$ cat src/rtl/shift_pkg.sv
// Shared types and helpers for the iterative right shifter.
package shift_pkg;

   typedef enum logic [1:0] {
      IDLE,
      SHIFT,
      DONE
   } shift_state_t;

   function automatic int amt_w(input int n);
      return $clog2(n) + 1;
   endfunction

endpackage

$ cat src/rtl/shiftRight.sv
// One-bit logical right shift stage; MSB fill is left to the caller.
module shiftRight #(
   parameter int N = 4
) (
   input  logic [N-1:0] data_in,
   output logic [N-1:0] data_out
);

   assign data_out = {1'b0, data_in[N-1:1]};

endmodule

$ cat src/rtl/shift_right_iter.sv
// Multi-cycle right shifter: one bit per clock, start/busy/done handshake.
module shift_right_iter
   import shift_pkg::*;
#(
   parameter  int N     = 4,
   localparam int AMT_W = amt_w(N)
) (
   input  logic             clk,
   input  logic             rst,
   input  logic             start,
   input  logic [N-1:0]     data_in,
   input  logic [AMT_W-1:0] amount,
   input  logic             arith,
   output logic             busy,
   output logic             done,
   output logic [N-1:0]     data_out
);

   localparam logic [AMT_W-1:0] CNT_MAX = AMT_W'(N);

   shift_state_t     state_q, state_d;
   logic [N-1:0]     work_q, work_d;
   logic [AMT_W-1:0] cnt_q, cnt_d;
   logic             fill_q, fill_d;
   logic [N-1:0]     data_out_q, data_out_d;
   logic [N-1:0]     next_w;
   logic [AMT_W-1:0] amt_clamp;

   shiftRight #(.N(N)) u_stage (
      .data_in  (work_q),
      .data_out (next_w)
   );

   assign amt_clamp = (amount >= CNT_MAX) ? CNT_MAX : amount;

   always_comb begin
      state_d    = state_q;
      work_d     = work_q;
      cnt_d      = cnt_q;
      fill_d     = fill_q;
      data_out_d = data_out_q;
      unique case (state_q)
         IDLE, DONE: begin
            state_d = IDLE;
            if (start) begin
               work_d  = data_in;
               fill_d  = arith & data_in[N-1];
               cnt_d   = amt_clamp;
               state_d = (amt_clamp != '0) ? SHIFT : DONE;
            end
         end
         SHIFT: begin
            work_d = {fill_q, next_w[N-2:0]};
            cnt_d  = cnt_q - 1'b1;
            if (cnt_q == AMT_W'(1)) state_d = DONE;
         end
         default: state_d = IDLE;
      endcase
      // Result is latched on the transition into DONE, including amount=0.
      if (state_d == DONE) data_out_d = work_d;
   end

   always_ff @(posedge clk or posedge rst) begin
      if (rst) begin
         state_q    <= IDLE;
         work_q     <= '0;
         cnt_q      <= '0;
         fill_q     <= 1'b0;
         data_out_q <= '0;
      end else begin
         state_q    <= state_d;
         work_q     <= work_d;
         cnt_q      <= cnt_d;
         fill_q     <= fill_d;
         data_out_q <= data_out_d;
      end
   end

   assign busy     = (state_q == SHIFT);
   assign done     = (state_q == DONE);
   assign data_out = data_out_q;

endmodule

$ cat config.mk
export PLATFORM = asap7
export DESIGN_NAME = shift_right_iter
export DESIGN_NICKNAME = d
export VERILOG_FILES = /design/src/rtl/shift_pkg.sv /design/src/rtl/shiftRight.sv /design/src/rtl/shift_right_iter.sv
export SDC_FILE = /design/constraint.sdc
export NUM_CORES = 1
export LEC_CHECK = 0
export ABC_AREA = 1
export BUFFER_PORTS_ARGS = -buffer_cell BUFx2_ASAP7_75t_R
export CAP_MARGIN = 5
export CORE_MARGIN = 1
export CORE_UTILIZATION = 60
export CORNER = TC
export DETAILED_ROUTE_END_ITERATION = 7
export PLACE_DENSITY_LB_ADDON = 0.2
export SETUP_SLACK_MARGIN = 10.0
export SYNTH_ARGS = -nofsm -noshare
export SYNTH_HDL_FRONTEND = slang
export SYNTH_SLANG_ARGS = --single-unit
$ cat constraint.sdc
# times in ps, capacitances in fF
create_clock -name clk -period 336 [get_ports clk]
set_input_delay 0 -clock clk [delete_from_list [all_inputs] [get_ports clk]]
set_output_delay 0 -clock clk [all_outputs]
set_load 3 [all_outputs]
==> report_table.html, run 1 <==
<table>
<tr><th>Metric</th><th>Value</th></tr>
<tr><th colspan="2">Die</th></tr>
<tr><td>Total Die Area</td><td>46.5 um2</td></tr>
<tr><td>Starting utilization of the core area</td><td>63.9%</td></tr>
<tr><td>Vertical die dimension</td><td>6.82 um</td></tr>
<tr><td>Core box area</td><td>21.8 um2</td></tr>
<tr><td>Core Rows</td><td>17</td></tr>
<tr><td>Number of top-level design ports</td><td>17</td></tr>
<tr><td>Die Wd</td><td>6.82 um</td></tr>
<tr><th colspan="2">STA</th></tr>
<tr><td>Transition time of the tightest slew-check pin</td><td>120 ps</td></tr>
<tr><td>Min cycle time layout</td><td>241 ps</td></tr>
<tr><td>Clk_skew</td><td>3.31 ps</td></tr>
<tr><td>Final setup fails</td><td>0</td></tr>
<tr><td>Headroom to the max-slew limit</td><td>62.6%</td></tr>
<tr><td>Final period util</td><td>71.8%</td></tr>
<tr><td>Unrepaired setup endpoints after global routing</td><td>no</td></tr>
<tr><td>Setup total negative slack</td><td>0 ps</td></tr>
<tr><td>Top achievable clock speed</td><td>4.14 GHz</td></tr>
<tr><td>Number of max-slew violations in the final report</td><td>0</td></tr>
<tr><td>Number of hold violations in the final report</td><td>0</td></tr>
<tr><td>Hold Slack</td><td>3.85 ps</td></tr>
<tr><th colspan="2">Finish</th></tr>
<tr><td>Total area of multi-input combinational cells</td><td>7.14 um2</td></tr>
<tr><td>Fraction of layout cells with a size suffix above 1</td><td>38.8%</td></tr>
<tr><td>Sequential cell area</td><td>5.31 um2</td></tr>
<tr><td>Count of filler cells inserted in the layout</td><td>103</td></tr>
<tr><td>Count of placed standard cells in the final layout, fillers left out</td><td>173</td></tr>
<tr><td>Syn-to-layout area delta</td><td>27.1%</td></tr>
<tr><td>Post-route cell area</td><td>17.7 um2</td></tr>
<tr><td>Net total in the final layout</td><td>151</td></tr>
<tr><td>Number of antenna cells inserted</td><td>0</td></tr>
<tr><th colspan="2">Worst setup path</th></tr>
<tr><td>Critical path origin</td><td>state_q[0]$_DFF_PP0_</td></tr>
<tr><td>Critical path data arrival time</td><td>268 ps</td></tr>
<tr><td>Flop-to-flop setup slack</td><td>95 ps</td></tr>
<tr><td>R2R depth</td><td>7</td></tr>
<tr><td>Crit. End Element</td><td>flip-flop</td></tr>
<tr><td>Highest cell delay on the worst timing path</td><td>72 ps</td></tr>
<tr><td>Category of the most critical setup path</td><td>reg2reg</td></tr>
<tr><td>Critical Path Slowest Stage Cell</td><td>DFFASRHQNx1_ASAP7_75t_R</td></tr>
<tr><td>List of cells traversed by the critical path</td><td>BUFx3 &gt; INVx1 &gt; NAND2x2 &gt; NAND3x1 &gt; NAND2x2 &gt; NAND2x1 &gt; NAND2x1</td></tr>
<tr><td>Crit path required time</td><td>363 ps</td></tr>
<tr><td>Capturing point of the worst reg2reg path</td><td>data_out[2]$_DFFE_PP0P_</td></tr>
<tr><td>Launching element type of the critical path</td><td>flip-flop</td></tr>
<tr><td>Beginning of the worst register-to-register path</td><td>state_q[0]$_DFF_PP0_</td></tr>
<tr><td>Peak fanout along the critical path</td><td>7</td></tr>
<tr><th colspan="2">Clocking</th></tr>
<tr><td>Setup Buffers After CTS</td><td>0</td></tr>
<tr><td>Maximum level of the CTS H-tree</td><td>1</td></tr>
<tr><td>Cts bufs inserted</td><td>3</td></tr>
<tr><td>Maximum buffer depth of the clock tree</td><td>2</td></tr>
<tr><td>Clk Latency, worst-skew pair</td><td>43 ps</td></tr>
<tr><td>Clock-pin slew reported for the worst setup and hold paths after clock tree synthesis</td><td>26 ps</td></tr>
<tr><td>Clk sink count</td><td>14</td></tr>
<tr><td>CTS tree</td><td>done</td></tr>
<tr><td>Buffer cell driving the clock tree root</td><td>BUFx2_ASAP7_75t_R</td></tr>
<tr><th colspan="2">Detailed routing</th></tr>
<tr><td>Top layer in use</td><td>M5</td></tr>
<tr><td>Sum of routed wire segments on M2</td><td>76 um</td></tr>
<tr><td>Wirelength, routed</td><td>219 um</td></tr>
<tr><td>Routed M3 length</td><td>113 um</td></tr>
<tr><td>Residual DRC count</td><td>0</td></tr>
<tr><td>Routed len/inst</td><td>1.27 um</td></tr>
<tr><td>M4 routed wirelength</td><td>14 um</td></tr>
<tr><td>Antenna violation net count after detailed routing</td><td>0</td></tr>
<tr><td>Initial detailed-routing violation count</td><td>1</td></tr>
<tr><td>Pre-antenna DRT Iters</td><td>2</td></tr>
<tr><td>Via/cell ratio</td><td>5.18</td></tr>
<tr><td>Total vias in the final route</td><td>896</td></tr>
<tr><th colspan="2">Global routing</th></tr>
<tr><td>Wire length of the first global-routing pass</td><td>371 um</td></tr>
<tr><td>Aggregate global routing overflow</td><td>0</td></tr>
<tr><td>Pin count of the biggest net entering global routing</td><td>15</td></tr>
<tr><td>Via count of the first global-routing pass</td><td>898</td></tr>
<tr><td>GRT Resource Usage Total</td><td>6.74%</td></tr>
<tr><th colspan="2">Hold path</th></tr>
<tr><td>Worst min-delay path category</td><td>in2reg</td></tr>
<tr><td>Worst Hold Path EP</td><td>state_q[0]$_DFF_PP0_</td></tr>
<tr><td>Worst Hold Launch</td><td>amount[1]</td></tr>
<tr><td>Cell depth of the worst min-delay path</td><td>4</td></tr>
<tr><th colspan="2">Synth</th></tr>
<tr><td>Number of distinct library cells after synthesis</td><td>21</td></tr>
<tr><td>Avg Synthesized Cell Area</td><td>0.152 um2</td></tr>
<tr><td>Cells after synthesis</td><td>92</td></tr>
<tr><td>Register bit count reported by yosys</td><td>14</td></tr>
<tr><td>Synthesis Warnings</td><td>1</td></tr>
<tr><td>Post-Synthesis Cell Area</td><td>13.9 um2</td></tr>
<tr><td>Share of the yosys chip area belonging to registers</td><td>38.1%</td></tr>
<tr><th colspan="2">Job</th></tr>
<tr><td>Max_cap viols</td><td>0</td></tr>
<tr><th colspan="2">Place</th></tr>
<tr><td>Gp weighted congestion</td><td>0.484</td></tr>
<tr><td>Instance area at placement</td><td>16.2 um2</td></tr>
<tr><td># port buffers</td><td>16</td></tr>
<tr><td>Placed wire-length estimate after detailed placement</td><td>161 um</td></tr>
<tr><td>DP Cell Count</td><td>154</td></tr>
<tr><th colspan="2">Power</th></tr>
<tr><td>Peak ir drop on the vdd network</td><td>7.02 mV</td></tr>
<tr><td>Pleak</td><td>10.8 nW</td></tr>
<tr><td>Power density over the cells</td><td>18200 nW/um2</td></tr>
<tr><th colspan="2">Outcome</th></tr>
<tr><td>Outcome</td><td>finished, final reports clean</td></tr>
</table>
-- worst max path at each step --
stage | endpoint | slack [ps] | cells past startpoint
after floorplan | data_out[0]$_DFFE_PP0P_ | 119 | 6
after global placement | data_out[0]$_DFFE_PP0P_ | 102 | 7
after detailed placement | data_out[3]$_DFFE_PP0P_ | 96 | 7
after CTS | data_out[2]$_DFFE_PP0P_ | 95 | 7
after global routing | data_out[2]$_DFFE_PP0P_ | 87 | 7
final | data_out[2]$_DFFE_PP0P_ | 95 | 7
-- stage by stage --
stage	setup slack (ps)	power, mW	util, %
CTS	94.7	0.323	81.2
floorplan	119	0.270	-
detailed placement	96.2	0.283	74.4
finish	94.6	0.322	81.2
global route	86.7	0.333	81.2
global placement	102	0.281	74.4
-- cell usage after synthesis, drive strengths merged --
cell type  instances  area share (%)
AO21               1            0.63
AO22               1            0.94
TIEHI              1            0.31
NAND3              8             9.2
BUF                2             3.8
AOI21              1            0.84
NAND2             20              16
INV               19             6.6
NOR3               5             5.8
DFFASRHQN         14              38
NOR2              12             9.6
OAI22              1             1.0
XOR2               2             2.3
OR3                1            0.63
AOI22              1             1.0
AOI221             1             1.5
AND3               1            0.63
OAI21              1            0.84
-- sequential cells by signal, summed over array words and instances, names as in the netlist --
name	flops
data_out	4
fill_q	1
state_q	2
cnt_q	3
work_q	4
-- per-layer routing --
metal,GRT usage (%),up-vias
M1,-,360
M2,13.4,484
M3,13.7,37
M4,2.38,15
M5,3.80,0
M6,0,0
M7,0,-
-- power breakdown --
part | internal (mW) | switching (mW) | total [mW]
Sequential | 0.0810 | 0.0205 | 0.102
Clock | 0.0191 | 0.0164 | 0.0355
Combinational | 0.0722 | 0.113 | 0.185
-- what timing repair did --
action,4_1_cts,5_1_grt
endpoints found under the hold margin,23,0
resized for setup,0,0
hold buffers,15,0
-- worst max-delay path: cells and delay by family, from the launching register on --
family,cells,cell delay (ps)
AND/OR/NAND/NOR,5,92
buffers and inverters,2,59
flip-flops,1,72
-- layout make-up --
cell class,count,area share (%)
Inverter,19,5.19
Clock buffer,4,2.22
Tie cell,14,3.46
Tap cell,34,5.60
Sequential cell,14,30.0
Multi-Input combinational cell,56,40.3
Timing Repair Buffer,32,13.3
-- placed cells by master, fill, tap and decap left out, types with 5 or more instances in the layout --
master | Yosys | layout
BUFx2_ASAP7_75t_R | 0 | 34
DFFASRHQNx1_ASAP7_75t_R | 14 | 14
INVx1_ASAP7_75t_R | 17 | 17
NAND2x1_ASAP7_75t_R | 11 | 11
NAND2x2_ASAP7_75t_R | 9 | 9
NAND3x1_ASAP7_75t_R | 8 | 8
NOR2x1_ASAP7_75t_R | 7 | 7
NOR2x2_ASAP7_75t_R | 5 | 5
NOR3x1_ASAP7_75t_R | 5 | 5
TIEHIx1_ASAP7_75t_R | 1 | 14
-- logic make-up (layout without fill, tap and decap cells) --
family                 Yosys count  after routing  synth area share [%]
AND/OR/NAND/NOR                 47             47                  42.2
flip-flops                      14             14                  38.1
buffers and inverters           21             55                  10.4
AO/OA/AOI/OAI                    7              7                  6.80
XOR/XNOR                         2              2                  2.30
other                            1             14                 0.314
(Power assumes the default switching activity.)
==> run 2, diff against run 1 <==
--- a/config.mk
+++ b/config.mk
@@ -9,7 +9,7 @@
 export BUFFER_PORTS_ARGS = -buffer_cell BUFx2_ASAP7_75t_R
 export CAP_MARGIN = 5
 export CORE_MARGIN = 1
-export CORE_UTILIZATION = 60
+export CORE_UTILIZATION = 56
 export CORNER = TC
 export DETAILED_ROUTE_END_ITERATION = 7
 export PLACE_DENSITY_LB_ADDON = 0.2
==> constraint.sdc (replaced) <==
# times in ps, capacitances in fF
create_clock -name clk -period 250 [get_ports clk]
set_input_delay 0 -clock clk [delete_from_list [all_inputs] [get_ports clk]]
set_output_delay 0 -clock clk [all_outputs]
set_load 3 [all_outputs]
==> report_table.html, run 2 (synthesis gave the netlist of run 1 again) <==
<table>
<tr><th>Metric</th><th>Value</th></tr>
<tr><th colspan="2">STA</th></tr>
<tr><td>Transition time of the tightest slew-check pin</td><td>119 ps (-0.795 ps)</td></tr>
<tr><td>Final setup fails</td><td>0 (unchanged)</td></tr>
<tr><td>Top achievable clock speed</td><td>4.38 GHz (+5.7%)</td></tr>
<tr><td>Number of max-slew violations in the final report</td><td>0 (unchanged)</td></tr>
<tr><td>Headroom to the max-slew limit</td><td>62.8% (+0.25 points)</td></tr>
<tr><td>Setup total negative slack</td><td>0 ps (unchanged)</td></tr>
<tr><td>Min cycle time layout</td><td>228 ps (-13.0 ps)</td></tr>
<tr><td>Clk_skew</td><td>3.29 ps (-0.0265 ps)</td></tr>
<tr><td>Number of hold violations in the final report</td><td>0 (unchanged)</td></tr>
<tr><td>Final period util</td><td>91.4% (+20 points)</td></tr>
<tr><td>Unrepaired setup endpoints after global routing</td><td>no</td></tr>
<tr><th colspan="2">Worst setup path</th></tr>
<tr><td>Kind of cell adding the most delay to the critical path</td><td>simple AND/OR/NAND/NOR gates</td></tr>
<tr><td>Buffering stage count on the worst path with inverters included</td><td>1 (-1)</td></tr>
<tr><td>Highest cell delay on the worst timing path</td><td>78 ps (+6 ps)</td></tr>
<tr><td>List of cells traversed by the critical path</td><td>BUFx3 &gt; NOR2x2 &gt; NAND2x2 &gt; NAND2x2 &gt; NAND2x1 &gt; NAND2x1</td></tr>
<tr><td>Category of the most critical setup path</td><td>reg2reg</td></tr>
<tr><td>Launching element type of the critical path</td><td>flip-flop</td></tr>
<tr><td>Critical path data arrival time</td><td>255 ps (-13 ps)</td></tr>
<tr><td>Peak fanout along the critical path</td><td>6 (-1)</td></tr>
<tr><td>Crit path required time</td><td>276 ps (-86 ps)</td></tr>
<tr><td>Crit. End Element</td><td>flip-flop</td></tr>
<tr><td>Critical Path Slowest Stage Cell</td><td>DFFASRHQNx1_ASAP7_75t_R</td></tr>
<tr><th colspan="2">Power</th></tr>
<tr><td>Power dissipated by switching net loads</td><td>204 uW (+37%)</td></tr>
<tr><td>Switching share of power</td><td>46.0% (-0.53 points)</td></tr>
<tr><td>Internal power of the cells</td><td>240 uW (+39%)</td></tr>
<tr><td>Pleak</td><td>11.3 nW (+4.4%)</td></tr>
<tr><td>Peak ir drop on the vdd network</td><td>10.2 mV (+45%)</td></tr>
<tr><td>Part of the total power dissipated in the clock network</td><td>10.7% (-0.3 points)</td></tr>
<tr><td>Proportion of power drawn by flip-flops and latches</td><td>29.5% (-2.0 points)</td></tr>
<tr><td>Overall power</td><td>445 uW (+38%)</td></tr>
<tr><td>Power density over the cells</td><td>24600 nW/um2 (+35%)</td></tr>
<tr><td>Combinational power share</td><td>59.8% (+2.4 points)</td></tr>
<tr><th colspan="2">Clocking</th></tr>
<tr><td>Buffer cell driving the clock tree root</td><td>BUFx2_ASAP7_75t_R</td></tr>
<tr><td>Maximum level of the CTS H-tree</td><td>1 (unchanged)</td></tr>
<tr><td>Clk sink count</td><td>14 (unchanged)</td></tr>
<tr><td>Clock-pin slew reported for the worst setup and hold paths after clock tree synthesis</td><td>25 ps (about the same)</td></tr>
<tr><td>PostCTS Resize Cnt</td><td>0 (unchanged)</td></tr>
<tr><td>Setup Buffers After CTS</td><td>0 (unchanged)</td></tr>
<tr><td>CTS tree</td><td>done</td></tr>
<tr><td>Clk Latency, worst-skew pair</td><td>43 ps (about the same)</td></tr>
<tr><td>Number of buffers inserted for hold repair after clock tree synthesis</td><td>15 (unchanged)</td></tr>
<tr><td>Cts bufs inserted</td><td>3 (unchanged)</td></tr>
<tr><td>Maximum buffer depth of the clock tree</td><td>2 (unchanged)</td></tr>
<tr><th colspan="2">Outcome</th></tr>
<tr><td>Outcome</td><td>finished, final reports clean</td></tr>
<tr><th colspan="2">Die</th></tr>
<tr><td>Starting utilization of the core area</td><td>58.4% (-5.5 points)</td></tr>
<tr><td>Core box area</td><td>23.9 um2 (+9.5%)</td></tr>
<tr><td>Number of top-level design ports</td><td>17 (unchanged)</td></tr>
<tr><td>Total Die Area</td><td>48.8 um2 (+5.0%)</td></tr>
<tr><td>Vertical die dimension</td><td>6.99 um (+2.5%)</td></tr>
<tr><td>Core Rows</td><td>18 (+1)</td></tr>
<tr><td>Die Wd</td><td>6.99 um (+2.5%)</td></tr>
<tr><th colspan="2">Place</th></tr>
<tr><td>Gp weighted congestion</td><td>0.489 (+1.1%)</td></tr>
<tr><td># port buffers</td><td>16 (unchanged)</td></tr>
<tr><td>Placed wire-length estimate after detailed placement</td><td>181 um (+12%)</td></tr>
<tr><th colspan="2">Detailed routing</th></tr>
<tr><td>Initial detailed-routing violation count</td><td>8 (+7)</td></tr>
<tr><td>Pre-antenna DRT Iters</td><td>2 (unchanged)</td></tr>
<tr><td>Residual DRC count</td><td>0 (unchanged)</td></tr>
<tr><td>Total vias in the final route</td><td>908 (+1.3%)</td></tr>
<tr><td>Routed len/inst</td><td>1.26 um (-0.15%)</td></tr>
<tr><td>Wirelength, routed</td><td>225 um (+2.7%)</td></tr>
<tr><td>Via/cell ratio</td><td>5.10 (-1.5%)</td></tr>
<tr><td>Antenna violation net count after detailed routing</td><td>0 (unchanged)</td></tr>
<tr><th colspan="2">Finish</th></tr>
<tr><td>Highest-count cells in the layout ignoring fill and taps</td><td>BUFx2_ASAP7_75t_R, INVx1_ASAP7_75t_R, DFFASRHQNx1_ASAP7_75t_R, TIEHIx1_ASAP7_75t_R, NAND2x1_ASAP7_75t_R</td></tr>
<tr><td>Number of antenna cells inserted</td><td>0 (unchanged)</td></tr>
<tr><td>Fraction of layout cells with a size suffix above 1</td><td>40.1% (+1.3 points)</td></tr>
<tr><td>Net total in the final layout</td><td>154 (+2.0%)</td></tr>
<tr><td>Most common cell after layout, fill and taps aside</td><td>BUFx2_ASAP7_75t_R</td></tr>
<tr><td>Count of filler cells inserted in the layout</td><td>134 (+30%)</td></tr>
<tr><td>Syn-to-layout area delta</td><td>29.8%</td></tr>
<tr><th colspan="2">Global routing</th></tr>
<tr><td>Via count of the first global-routing pass</td><td>988 (+10%)</td></tr>
<tr><td>Pin count of the biggest net entering global routing</td><td>15 (unchanged)</td></tr>
<tr><td>Aggregate global routing overflow</td><td>0 (unchanged)</td></tr>
<tr><td>GRT Resource Usage Total</td><td>6.46% (-0.29 points)</td></tr>
<tr><td>Wire length of the first global-routing pass</td><td>398 um (+7.3%)</td></tr>
<tr><th colspan="2">Job</th></tr>
<tr><td>Max_cap viols</td><td>0 (unchanged)</td></tr>
<tr><th colspan="2">Hold path</th></tr>
<tr><td>Worst min-delay path category</td><td>in2reg</td></tr>
</table>
[run 2: cell count changes in the layout (fill, tap and decap cells not counted), sizes merged]
cell and change:
BUF +3
[run 2: area by class of cell]
type	instances	area [um2]	share of cell area (%)
timing repair buffer	35	2.67	14.7
clock buffer	4	0.394	2.18
tap	36	1.05	5.80
tie	14	0.612	3.38
sequential	14	5.31	29.3
inverter	19	0.919	5.08
multi-input combinational	56	7.14	39.5
[run 2: power groups by stage]
stage | Clock, mW | Sequential [mW] | Combinational [mW]
after floorplan | 0 | 0.135 | 0.227
after global placement | 0 | 0.133 | 0.257
after global routing | 0.0502 | 0.133 | 0.279
final | 0.0474 | 0.131 | 0.266
after CTS | 0.0481 | 0.131 | 0.267
after detailed placement | 0 | 0.134 | 0.260
[run 2: worst register-to-register path, stage delays in order (launching register included)]
cell and delay (ps):
DFFASRHQNx1_ASAP7_75t_R 78, BUFx3_ASAP7_75t_R 38, NOR2x2_ASAP7_75t_R 22, NAND2x2_ASAP7_75t_R 23
NAND2x2_ASAP7_75t_R 27, NAND2x1_ASAP7_75t_R 14, NAND2x1_ASAP7_75t_R 12
[run 2: stage by stage]
| stage | cells | hold slack [ps] | util (%) | worst slack [ps] | area, um2 |
|---|---|---|---|---|---|
| after floorplan | 105 | 6.26 | - | 33.4 | 14.5 |
| after global placement | 159 | 24.4 | 69.5 | 27.3 | 16.6 |
| after detailed placement | 159 | 24.8 | 69.5 | 21.5 | 16.6 |
| after CTS | 178 | 3.29 | 75.8 | 21.6 | 18.1 |
| after global routing | 178 | 4.60 | 75.8 | 11.4 | 18.1 |
| final | 178 | 4.69 | 75.8 | 21.6 | 18.1 |
[run 2: worst paths after layout]
check / startpoint / end / slack, ps / depth (start not counted)
setup / recovery: state_q[0]$_DFF_PP0_ / data_out[0]$_DFFE_PP0P_ / 22 / 6
hold / removal: amount[1] / state_q[0]$_DFF_PP0_ / 5 / 4
setup reg to reg: state_q[0]$_DFF_PP0_ / data_out[0]$_DFFE_PP0P_ / 22 / 6
hold reg to reg: work_q[0]$_DFF_PP0_ / work_q[0]$_DFF_PP0_ / 78 / 3
max in group asynchronous: rst / fill_q$_DFFE_PP0P_ / 210 / 4
min in group asynchronous: rst / work_q[0]$_DFF_PP0_ / 13 / 4
[run 2: per-layer routing]
| layer | track usage [%] | wire (um) | vias up |
|---|---|---|---|
| M1 | - | - | 366 |
| M2 | 11.9 | 72 | 483 |
| M3 | 14.5 | 124 | 43 |
| M4 | 2.19 | 16 | 16 |
| M5 | 2.76 | 11 | 0 |
| M6 | 0 | 0 | 0 |
| M7 | 0 | 0 | - |
